### config.mk
export PLATFORM = asap7
export DESIGN_NAME = flag_register
export DESIGN_NICKNAME = d
export VERILOG_FILES = /design/src/rtl/flag_register.sv
export SDC_FILE = /design/constraint.sdc
export NUM_CORES = 1
export LEC_CHECK = 0
export ABC_CLOCK_PERIOD_IN_PS = 420
export BUFFER_PORTS_ARGS = -buffer_cell BUFx2_ASAP7_75t_R
export CORE_MARGIN = 1.2
export CORE_UTILIZATION = 50
export CORNER = TC
export DETAILED_ROUTE_END_ITERATION = 8
export GPL_ROUTABILITY_DRIVEN = 1
export PLACE_DENSITY = 0.85
export RECOVER_POWER = 25
export SETUP_SLACK_MARGIN = 2.0
export SYNTH_ARGS = -nofsm -noshare
export SYNTH_HDL_FRONTEND = slang
export SYNTH_SLANG_ARGS = --single-unit
### constraint.sdc
# times in ps, capacitances in fF
create_clock -name clk -period 420 [get_ports clk]
set_clock_uncertainty 15 [all_clocks]
set_input_delay 0 -clock clk [delete_from_list [all_inputs] [get_ports clk]]
set_output_delay 0 -clock clk [all_outputs]
set_load 10 [all_outputs]
### src/rtl/flag_register.sv
// Registered ALU status flags with sticky-zero, a saturating zero-run counter
// and a load path for saving and restoring flags around interrupts.
module flag_register #(
  parameter int unsigned WIDTH      = 8,
  parameter int unsigned RUN_W      = 4,
  parameter int unsigned RUN_THRESH = 3
) (
  input  logic             clk,
  input  logic             rst_n,
  input  logic             update,
  input  logic [WIDTH-1:0] result,
  input  logic             carry_in,
  input  logic             overflow_in,
  input  logic             load,
  input  logic [4:0]       load_flags,
  input  logic             clear_sticky,
  output logic [4:0]       flags_out,
  output logic             flag_z,
  output logic             flag_n,
  output logic             flag_c,
  output logic             flag_v,
  output logic             flag_p,
  output logic             sticky_z,
  output logic [RUN_W-1:0] zero_run,
  output logic             run_alert
);

  localparam logic [RUN_W-1:0] RunMax    = {RUN_W{1'b1}};
  localparam logic [RUN_W-1:0] RunThresh = RUN_THRESH[RUN_W-1:0];

  // Flag vector layout is {Z, N, C, V, P}, bit 4 = Z.
  logic [4:0]       flags_q, flags_d;
  logic             sticky_q, sticky_d;
  logic [RUN_W-1:0] run_q, run_d;

  logic res_zero;
  logic res_par;
  logic do_update;

  // Decode the incoming result; an update is dropped whenever load is asserted.
  always_comb begin
    res_zero  = (result == '0);
    res_par   = ~^result;
    do_update = update & ~load;
  end

  // Next-state selection: load > update > hold for flags.
  always_comb begin
    flags_d  = flags_q;
    sticky_d = sticky_q;
    run_d    = run_q;

    if (load) begin
      flags_d = load_flags;
    end else if (update) begin
      flags_d = {res_zero, result[WIDTH-1], carry_in, overflow_in, res_par};
    end

    // A zero result sets sticky_z even when a clear arrives in the same cycle.
    if (do_update && res_zero) begin
      sticky_d = 1'b1;
    end else if (clear_sticky) begin
      sticky_d = 1'b0;
    end

    if (do_update) begin
      if (res_zero) begin
        run_d = (run_q == RunMax) ? run_q : run_q + 1'b1;
      end else begin
        run_d = '0;
      end
    end
  end

  // State registers with synchronous active-low reset.
  always_ff @(posedge clk) begin
    if (!rst_n) begin
      flags_q  <= '0;
      sticky_q <= 1'b0;
      run_q    <= '0;
    end else begin
      flags_q  <= flags_d;
      sticky_q <= sticky_d;
      run_q    <= run_d;
    end
  end

  // Outputs straight from the registers; only run_alert is decoded.
  always_comb begin
    flags_out = flags_q;
    flag_z    = flags_q[4];
    flag_n    = flags_q[3];
    flag_c    = flags_q[2];
    flag_v    = flags_q[1];
    flag_p    = flags_q[0];
    sticky_z  = sticky_q;
    zero_run  = run_q;
    run_alert = (run_q >= RunThresh);
  end

endmodule

==> summary.txt, run 1 <==
CTS
  – Clock sinks: 10
  – Resized cells post-CTS: 0
  – Reg clk slew, reported paths: about 19 ps
  – Clk Latency, worst-skew pair: between 30 and 40 ps
  – Post-CTS Setup Bufs: 0
  – CTS tree: done
  – Root Buffer: BUFx2
  – Htree depth: 1
  – CTS max path bufs: 2
  – CTS Buf Count: 3

Route
  – Drt pass-1 iters: 4
  – DRC errors left: 0
  – DR iter-0 viols: 15
  – Post-route ant nets: 0
  – Routed vias/inst: 5.392
  – Total Wirelength: between 200 and 250 um
  – Routed WL per cell: approximately 1.4 um
  – Routed vias: approximately 850

Power and ir drop
  – Switching share of power: between 30% and 40%
  – Comb pwr share: between 30% and 40%
  – Pleak: approximately 12 nW
  – Net switching power: ~0.000026 W
  – Internal power: 0.00004997 W
  – Power share of the clock group: approximately a fifth
  – Peak VDD IR: approximately 2.1 mV
  – Reg power frac: 39.8%
  – P per Cell Area: approximately 5500 nW/um^2

Timing
  – Min cycle time layout: between 200 and 250 ps
  – Max Transition Viols Final: 0
  – Final WS setup: between 200 and 250 ps
  – Slew margin rel.: 83.35%
  – Final period utilization: about half
  – Setup TNS: 0 ps
  – F_max: 4667 MHz
  – Least-Margin Pin Slew: 53.27 ps
  – RSZ-0062 raised after global routing: no
  – Hold violation count in the final report: 0
  – Final setup viols: 0

Placement
  – Post-DP HPWL: between 150 and 200 um
  – Setup WS pre-CTS: roughly 210 ps
  – IO Port Bufs: 35
  – Global placer's final weighted congestion: 0.4617

Setup path
  – Crit path max-delay family: flip-flops
  – Worst path required time: ~410 ps
  – Worst Path Arrival: 199 ps
  – Internal reg-to-reg setup slack: 216 ps
  – Cell Chain, Critical Path: OA211x2, INVx1, BUFx2
  – Path type of the worst setup path: flop to output port
  – Slowest cell on the critical path: DFFHQNx1
  – Critical path launch point type: flop
  – FF-to-FF path depth: 4
  – Crit Path Max Fanout: 4
  – CP max stage delay: slightly below 70 ps
  – WP buf/inv: 2
  – Worst path depth: 3
  – Worst setup EP type: output port

GRT
  – Overflow left after global routing: 0
  – Vias in the first global route: 872
  – First-pass GRT wire length: ~360 um
  – Total GRT Usage: between 6 and 7%
  – Largest net degree at the start of global routing: 12

Min path
  – Hold-critical path depth: 3
  – Min-delay worst type: input pin to flop

Yosys
  – Yosys top cell area share: 30.67%
  – Synthesized Nets: 99
  – Post-synthesis compound-gate area fraction: about a quarter
  – Netlist Area Pre-Place: about 9.5 um^2
  – Post-synthesis xor/xnor area fraction: roughly an eighth
  – Most common cell in the netlist: INVx1
  – Synth top area cells: DFFHQNx1, OA211x2, XNOR2x2
  – Adder-cell area share of the yosys netlist: 0%
  – Post-synthesis sequential area ratio: 30.67%
  – Netlist cell types: 20
  – Simple-Gate Fraction of Synth Area: between 20% and 30%
  – Yosys reg bits: 10
  – Avg Cell Area, Syn: about 0.12 um^2
  – Primary FF master, synth: DFFHQNx1
  – Cells after synthesis: 79
  – Post-synth top area cell: DFFHQNx1
  – Main combinational cell family by area after synthesis: compound AO/OA/AOI/OAI gates
  – Post-synth ARST share: 0%
  – Commonest cells in the netlist: INVx1, DFFHQNx1, OA211x2
  – Synth warn: 1

Die
  – Core area: ~17 um^2
  – FP Rows: 15
  – I/O Pins: 36
  – Die Span X: 6.760 um
  – Die Y: around 6.8 um
  – Die area: 45.70 um^2
  – Starting density of the core: 55.02%

Cells and area
  – Share of cells above drive strength 1: ~64%
  – Fin util: between 80% and 90%
  – Nets@finish: 150
  – Area growth, synth to finish: 46.02%
  – Diode count: 0

Run status
  – Status: complete, no violations

Job
  – Max cap viols: 0
-- cell usage in the layout (no fill, tap or decap) --
cell / synthesis / final
AND2x2: 4 / 4
AND2x4: 1 / 1
AND3x1: 1 / 1
AO21x1: 5 / 5
AO22x2: 1 / 1
BUFx2: 6 / 56
DFFHQNx1: 10 / 10
INVx1: 12 / 12
INVx3: 1 / 1
NAND2x1: 1 / 1
NOR2x1: 6 / 6
NOR2x2: 1 / 1
OA211x2: 9 / 9
OA21x2: 4 / 4
OAI21x1: 2 / 2
OR3x1: 5 / 5
OR4x1: 2 / 2
XNOR2x1: 2 / 2
XNOR2x2: 5 / 5
-- final timing paths --
check | start | endpoint
min reg2reg | zero_run[0] | zero_run[0]
max | zero_run[3] | run_alert
min | update | flags_out[0]
max reg2reg | zero_run[0] | zero_run[1]
-- state kept, by name (all words and copies together), names as in the netlist --
signal and count:
flags_out 5, zero_run 4, sticky_z 1
-- per-layer routing --
metal  routed length [um]  vias to the layer above  global-route usage (%)
M7                      0                        -                       0
M6                      0                        0                       0
M5                     19                        0                   4.447
M4                     27                       19                   2.498
M3                     97                       63                   11.82
M2                     70                      417                   12.65
M1                      -                      353                       -
-- cell families (layout without fill, tap and decap cells) --
kind of cell / Yosys count / count (layout)
buffers and inverters: 20 / 69
flip-flops: 10 / 10
XOR/XNOR: 7 / 7
AND/OR/NAND/NOR: 21 / 21
AO/OA/AOI/OAI: 21 / 21
-- repair_timing --
action	4_1_cts	5_1_grt
endpoints found under the setup margin	0	0
hold buffers	17	1
hold endpoints to repair	10	1
-- tightest hold or removal path, stage by stage --
cell and delay, ps:
BUFx2 27, AND3x1 22, AO22x2 19
-- stage by stage --
| stage | area, um^2 | hold slack [ps] | power, W | instances |
|---|---|---|---|---|
| 3_3_place_gp | 12.35 | 18.00 | 0.00005752 | 137 |
| 6_report | 13.88 | 0.8560 | 0.00007588 | 158 |
| 2_1_floorplan | 9.506 | 1.412 | 0.00005223 | 79 |
| 4_1_cts | 13.81 | 0.04440 | 0.00007584 | 157 |
| 5_1_grt | 13.88 | 0.1946 | 0.00007851 | 158 |
| 3_5_place_dp | 12.35 | 18.36 | 0.00005777 | 137 |
-- power groups by stage --
stage	Clock (W)	Sequential [W]	Combinational (W)
6_report	0.0000162	0.0000302	0.0000295
3_3_place_gp	0	0.0000312	0.0000264
2_1_floorplan	0	0.0000311	0.0000211
3_5_place_dp	0	0.0000312	0.0000266
4_1_cts	0.0000163	0.0000302	0.0000293
5_1_grt	0.0000175	0.0000302	0.0000308
-- cell type report --
type,count,area (um^2)
multi-input cells,49,5.409
repair buffers,53,3.864
fillers,93,3.397
flip-flops and latches,10,2.916
well taps,30,0.8748
inverters,13,0.5978
clock buffers,3,0.2187
Power figures use the tool's default switching activity.
==> run 2: changes to the inputs <==
ABC_CLOCK_PERIOD_IN_PS = 208   (was 420)
CORE_ASPECT_RATIO = 1.25   (was unset)
CORE_UTILIZATION = 46   (was 50)
PLACE_DENSITY = 0.79   (was 0.85)
clock period = 208 ps   (was 420 ps; I/O delays follow)
==> run 2 against run 1 <==
Wire length grew 6.0%. Register-to-register slack worse by 200 ps. Power is 120% higher. Highest routed layer unchanged. Sequential power rose by 100%. Clock power increased to 2.8 times the previous value. Setup slack got worse by 200 ps. Core utilization shrank 3.7 points. Largest power group unchanged.
==> summary.txt, run 2 (synthesized netlist as in run 1, its figures left out) <==
Timing
  – Final period utilization: just under 100%
  – Slew margin rel.: 83.57% (+0.21 points)
  – Final setup viols: 0 (unchanged)
  – Hold_ws: 4.331 ps (+3.475 ps)
  – Least-Margin Pin Slew: 52.59 ps (-0.6849 ps)
  – RSZ-0062 raised after global routing: yes
  – F_max: just under 5000 MHz
  – Max Transition Viols Final: 0 (unchanged)
  – Min cycle time layout: slightly above 200 ps
  – Hold violation count in the final report: 0 (unchanged)

Die
  – Core area: 19.42 um^2 (+12%)
  – Starting density of the core: 48.95% (-6.1 points)
  – Die area: 48.39 um^2 (+5.9%)
  – Die Span X: 6.466 um (-4.3%)
  – I/O Pins: 36 (unchanged)
  – FP Rows: 18 (+3)
  – Die Y: 7.483 um (+11%)

GRT
  – Largest net degree at the start of global routing: 12 (unchanged)
  – First-pass GRT wire length: 371 um (+4.2%)
  – Total GRT Usage: 5.841% (-0.53 points)
  – Vias in the first global route: 942 (+8.0%)
  – Overflow left after global routing: 0 (unchanged)

Setup path
  – Critical path launch point type: flop
  – CP max stage delay: 56 ps (-11 ps)
  – Worst path required time: 193 ps (-212 ps)
  – Worst Path Arrival: 187 ps (-12 ps)
  – WP buf/inv: 3 (+1)
  – Path type of the worst setup path: flop to output port
  – Slowest cell on the critical path: DFFHQNx1
  – Cell Chain, Critical Path: BUFx3, OA211x2, INVx2, BUFx6f
  – Worst setup EP type: output port
  – Crit Path Max Fanout: 3 (-1)
  – Crit path max-delay family: flip-flops

Cells and area
  – Diode count: 0 (unchanged)
  – Share of cells above drive strength 1: 68.15% (+4.1 points)
  – Design area: 14.89 um^2 (+7.2%)
  – Nets@finish: 156 (+4.0%)
  – Area growth, synth to finish: 56.60%
  – Commonest non-fill, non-tap cell in the layout: BUFx2
  – Area occupied by registers: 2.916 um^2 (unchanged)
  – Area occupied by multi-input gates: 5.409 um^2 (unchanged)
  – Most frequent cells in the layout: BUFx2, DFFHQNx1, INVx1, OA211x2
  – Max reg flops: 5 (unchanged)
  – Fillers: 116 (+25%)

Run status
  – Status: complete, no violations

Placement
  – Post-DP HPWL: 163.5 um (+0.62%)
  – Placement Cell Area: 12.73 um^2 (+3.1%)
  – IO Port Bufs: 35 (unchanged)
  – Global placer's final weighted congestion: 0.4519 (-2.1%)

Route
  – Routed WL per cell: 1.333 um (-2.0%)
  – Total Wirelength: 228 um (+6.0%)
  – Routed vias: 880 (+3.3%)
  – DR iter-0 viols: 6 (-9)
  – Post-route ant nets: 0 (unchanged)
  – Routed vias/inst: 5.146 (-4.6%)
  – DRC errors left: 0 (unchanged)
  – Drt pass-1 iters: 2 (-2)

CTS
  – CTS max path bufs: 2 (unchanged)
  – CTS tree: done
  – Clk Latency, worst-skew pair: 40 ps (about the same)
  – Htree depth: 1 (unchanged)
  – Clock sinks: 10 (unchanged)
  – CTS Buf Count: 3 (unchanged)
  – Root Buffer: BUFx2
  – Reg clk slew, reported paths: 21 ps (+3 ps)

Min path
  – Min-delay worst type: input pin to flop

Power and ir drop
  – Switching share of power: 33.64% (-0.48 points)
  – Internal power: 0.0001096 W (+120%)
  – P per Cell Area: 11,100 nW/um^2 (+100%)
  – Net switching power: 0.00005559 W (+110%)
  – Power share of the clock group: 27.0% (+5.7 points)
  – Reg power frac: 36.8% (-3.0 points)
  – Comb pwr share: 36.2% (-2.6 points)
  – Peak VDD IR: 3.990 mV (+87%)
  – Pleak: 14.44 nW (+17%)

Job
  – Max cap viols: 0 (unchanged)
run 2: power groups by stage:
stage                     Combinational (W)  Clock [W]  Sequential, W
final                             0.0000598  0.0000447      0.0000607
after global routing              0.0000621  0.0000471      0.0000609
after CTS                         0.0000601  0.0000446      0.0000608
after detailed placement          0.0000536          0      0.0000629
after global placement            0.0000532          0      0.0000629
after floorplan                   0.0000426          0      0.0000628
run 2: path summary, 6_finish.rpt:
| kind | from | end | slack (ps) | cells after the start |
|---|---|---|---|---|
| worst min-delay path | load_flags[4] | flags_out[4] | 4 | 4 |
| worst max register to register | zero_run[1] | zero_run[2] | 11 | 6 |
| worst min register to register | sticky_z | sticky_z | 77 | 3 |
| worst max-delay path | zero_run[1] | run_alert | 6 | 4 |
run 2: worst reg2reg max path: cells and delay by family, from the launching register on:
| family | cells | stage delay (ps) |
|---|---|---|
| flops | 1 | 57 |
| buf+inv | 3 | 57 |
| compound gates | 2 | 55 |
| simple gates | 1 | 9 |
run 2: layout make-up:
| type | instances | share of cell area, % |
|---|---|---|
| Inverter | 13 | 4.309 |
| Multi-Input combinational cell | 49 | 36.34 |
| Timing Repair Buffer | 59 | 30.46 |
| Clock buffer | 4 | 2.253 |
| Tap cell | 36 | 7.052 |
| Sequential cell | 10 | 19.59 |
run 2: through the flow:
step	setup TNS (ps)	total power [W]	setup slack, ps	std cells	util (%)
global placement	0	0.0001161	20.84	145	65.54
floorplan	0	0.0001055	2.803	79	-
finish	0	0.0001652	5.938	171	76.65
detailed placement	0	0.0001165	18.13	145	65.54
global route	-0.7344	0.0001700	-0.7344	171	76.65
CTS	0	0.0001654	4.086	170	76.05
run 2: per-layer routing:
layer / vias up / wire length, um / track usage [%]
M3: 54 / 111 / 11.71
M2: 440 / 81 / 11.47
M7: - / 0 / 0
M4: 19 / 19 / 2.350
M6: 0 / 0 / 0
M5: 0 / 15 / 2.999
M1: 367 / - / -
run 2: what timing repair did:
action	CTS	global route
hold buffers	18	0
endpoints found under the hold margin	10	0
resized for setup	3	2
setup endpoints to repair	1	2
setup buffers	3	1
pin swaps	0	1
==> run 3: changes to the inputs <==
ABC_CLOCK_PERIOD_IN_PS = 203   (was 208)
clock period = 203 ps   (was 208 ps; I/O delays follow)
==> run 3 against run 2 <==
Combinational power up 3%. Clock-buffer cell count down 1. Sequential share of layout area up 0.35 points. First-iteration DRC count rose to 3.7 times the previous value. Power down 4.2%. Cell area down 1.8%. Die area unchanged. Via count down 2.6%. Core utilization down 1.4 points. Largest power group unchanged. Global-route usage about the same.
==> summary.txt, run 3 (synthesized netlist as in run 1, its figures left out) <==
GRT
  – Total GRT Usage: 5.829% (-0.011 points)
  – Vias in the first global route: 934 (-0.85%)
  – Largest net degree at the start of global routing: 12 (unchanged)
  – Overflow left after global routing: 0 (unchanged)
  – First-pass GRT wire length: 368 um (-0.81%)

Route
  – DR iter-0 viols: 22 (+16)
  – Routed vias: 857 (-2.6%)
  – Post-route ant nets: 0 (unchanged)
  – DRC errors left: 0 (unchanged)
  – Routed WL per cell: 1.302 um (-2.4%)
  – Total Wirelength: 220 um (-3.5%)
  – Routed vias/inst: 5.071 (-1.5%)
  – Drt pass-1 iters: 2 (unchanged)

Min path
  – Min-delay worst type: input pin to flop

CTS
  – CTS max path bufs: 2 (unchanged)
  – CTS Buf Count: 3 (unchanged)
  – Clk Latency, worst-skew pair: 40 ps (about the same)
  – Reg clk slew, reported paths: 18 ps (-3 ps)
  – Htree depth: 1 (unchanged)
  – Root Buffer: BUFx2
  – Clock sinks: 10 (unchanged)
  – CTS tree: done

Setup path
  – CP max stage delay: 54 ps (-2 ps)
  – Cell Chain, Critical Path: BUFx3, OA211x2, INVx2, BUFx6f
  – Slowest cell on the critical path: DFFHQNx1
  – Crit Path Max Fanout: 5 (+2)
  – WP buf/inv: 3 (unchanged)
  – Worst path required time: 188 ps (-5 ps)
  – Crit path max-delay family: buffers and inverters
  – Path type of the worst setup path: flop to output port
  – Worst setup EP type: output port
  – Critical path launch point type: flop
  – Worst Path Arrival: 188 ps (about the same)

Timing
  – Slew margin rel.: 83.72% (+0.16 points)
  – Setup TNS: 0 ps (unchanged)
  – Final period utilization: between 90% and 100%
  – F_max: between 4000 and 5000 MHz
  – RSZ-0062 raised after global routing: yes
  – Hold violation count in the final report: 0 (unchanged)
  – Final setup viols: 0 (unchanged)
  – Max Transition Viols Final: 0 (unchanged)
  – Min cycle time layout: approximately 200 ps
  – Least-Margin Pin Slew: 52.08 ps (-0.5082 ps)
  – Hold_ws: 8.131 ps (+3.800 ps)

Power and ir drop
  – Power share of the clock group: 21.9% (-5.1 points)
  – P per Cell Area: 10,830 nW/um^2 (-2.4%)
  – Comb pwr share: 38.7% (+2.5 points)
  – Reg power frac: 39.4% (+2.6 points)
  – Peak VDD IR: 3.911 mV (-2.0%)
  – Pleak: 13.87 nW (-4.0%)
  – Net switching power: 0.00005469 W (-1.6%)
  – Switching share of power: 34.54% (+0.89 points)
  – Internal power: 0.0001036 W (-5.5%)
  – Power, Total: 0.0001584 W (-4.2%)

Die
  – Die area: 48.39 um^2 (unchanged)
  – Core area: 19.42 um^2 (unchanged)
  – I/O Pins: 36 (unchanged)
  – Starting density of the core: 48.95% (unchanged)
  – FP Rows: 18 (unchanged)
  – Die Span X: 6.466 um (unchanged)
  – Die Y: 7.483 um (unchanged)

Job
  – Max cap viols: 0 (unchanged)

Cells and area
  – Nets@finish: 155 (-0.64%)
  – Most frequent cells in the layout: BUFx2, DFFHQNx1, OA211x2, INVx1, NOR2x1
  – Area growth, synth to finish: 53.84%
  – Max reg flops: 5 (unchanged)
  – Share of cells above drive strength 1: 68.42% (+0.27 points)
  – Commonest non-fill, non-tap cell in the layout: BUFx2
  – Diode count: 0 (unchanged)
  – Fillers: 111 (-4.3%)

Run status
  – Status: complete, no violations

Placement
  – Post-DP HPWL: 164.3 um (+0.49%)
  – IO Port Bufs: 35 (unchanged)
  – Global placer's final weighted congestion: 0.4567 (+1.1%)
run 3: cell count changes in the layout (fill, tap and decap cells not counted):
cell / before / now
INVx2: 3 / 4
BUFx4f: 1 / 0
BUFx3: 6 / 5
BUFx6f: 2 / 1
INVx1: 9 / 8
BUFx2: 54 / 55
run 3: path summary, 6_finish.rpt:
check	to	startpoint	slack, ps	depth (start not counted)
hold / removal	flags_out[4]	load_flags[4]	8	4
setup reg to reg	zero_run[1]	zero_run[0]	4	5
hold reg to reg	sticky_z	sticky_z	76	3
setup / recovery	run_alert	zero_run[0]	0.4	4
run 3: layout make-up:
cell class / instances / area (um^2) / share of cell area [%]
Multi-Input combinational cell: 49 / 5.409 / 36.99
Timing Repair Buffer: 58 / 4.374 / 29.91
Inverter: 13 / 0.6561 / 4.487
Tap cell: 36 / 1.050 / 7.178
Sequential cell: 10 / 2.916 / 19.94
Clock buffer: 3 / 0.2187 / 1.496
run 3: per-layer routing:
metal	routed length [um]	vias to the layer above	global-route usage (%)
M3	99	49	11.58
M7	0	-	0
M2	80	425	10.51
M6	0	0	0
M5	19	0	3.856
M4	20	20	2.698
M1	-	363	-
run 3: worst register-to-register path: cells and delay by family, from the launching register on:
family / cells / stage delay, ps
DFF: 1 / 54
and+or+nand+nor: 2 / 49
AOI/OAI and AO/OA: 2 / 48
buffers and inverters: 1 / 22
run 3: power groups by stage:
stage	sequential, W	clock, W	combinational (W)
after floorplan	0.0000644	0	0.0000437
after global placement	0.0000644	0	0.0000546
after detailed placement	0.0000645	0	0.0000550
after CTS	0.0000624	0.0000350	0.0000615
after global routing	0.0000625	0.0000371	0.0000638
final	0.0000624	0.0000346	0.0000613
run 3: repair_timing:
item / in CTS / in global routing
hold buffers: 18 / 0
hold endpoints to repair: 10 / 0
setup buffers: 2 / 1
resized for setup: 4 / 0
endpoints found under the setup margin: 1 / 3
run 3: stage by stage:
step	worst slack [ps]	cells	util [%]	area, um^2
after detailed placement	13.94	145	65.62	12.74
after global routing	-4.833	169	75.30	14.62
after global placement	15.73	145	65.62	12.74
final	0.4207	169	75.30	14.62
after CTS	0.7641	168	74.85	14.54
after floorplan	2.297	79	-	9.550
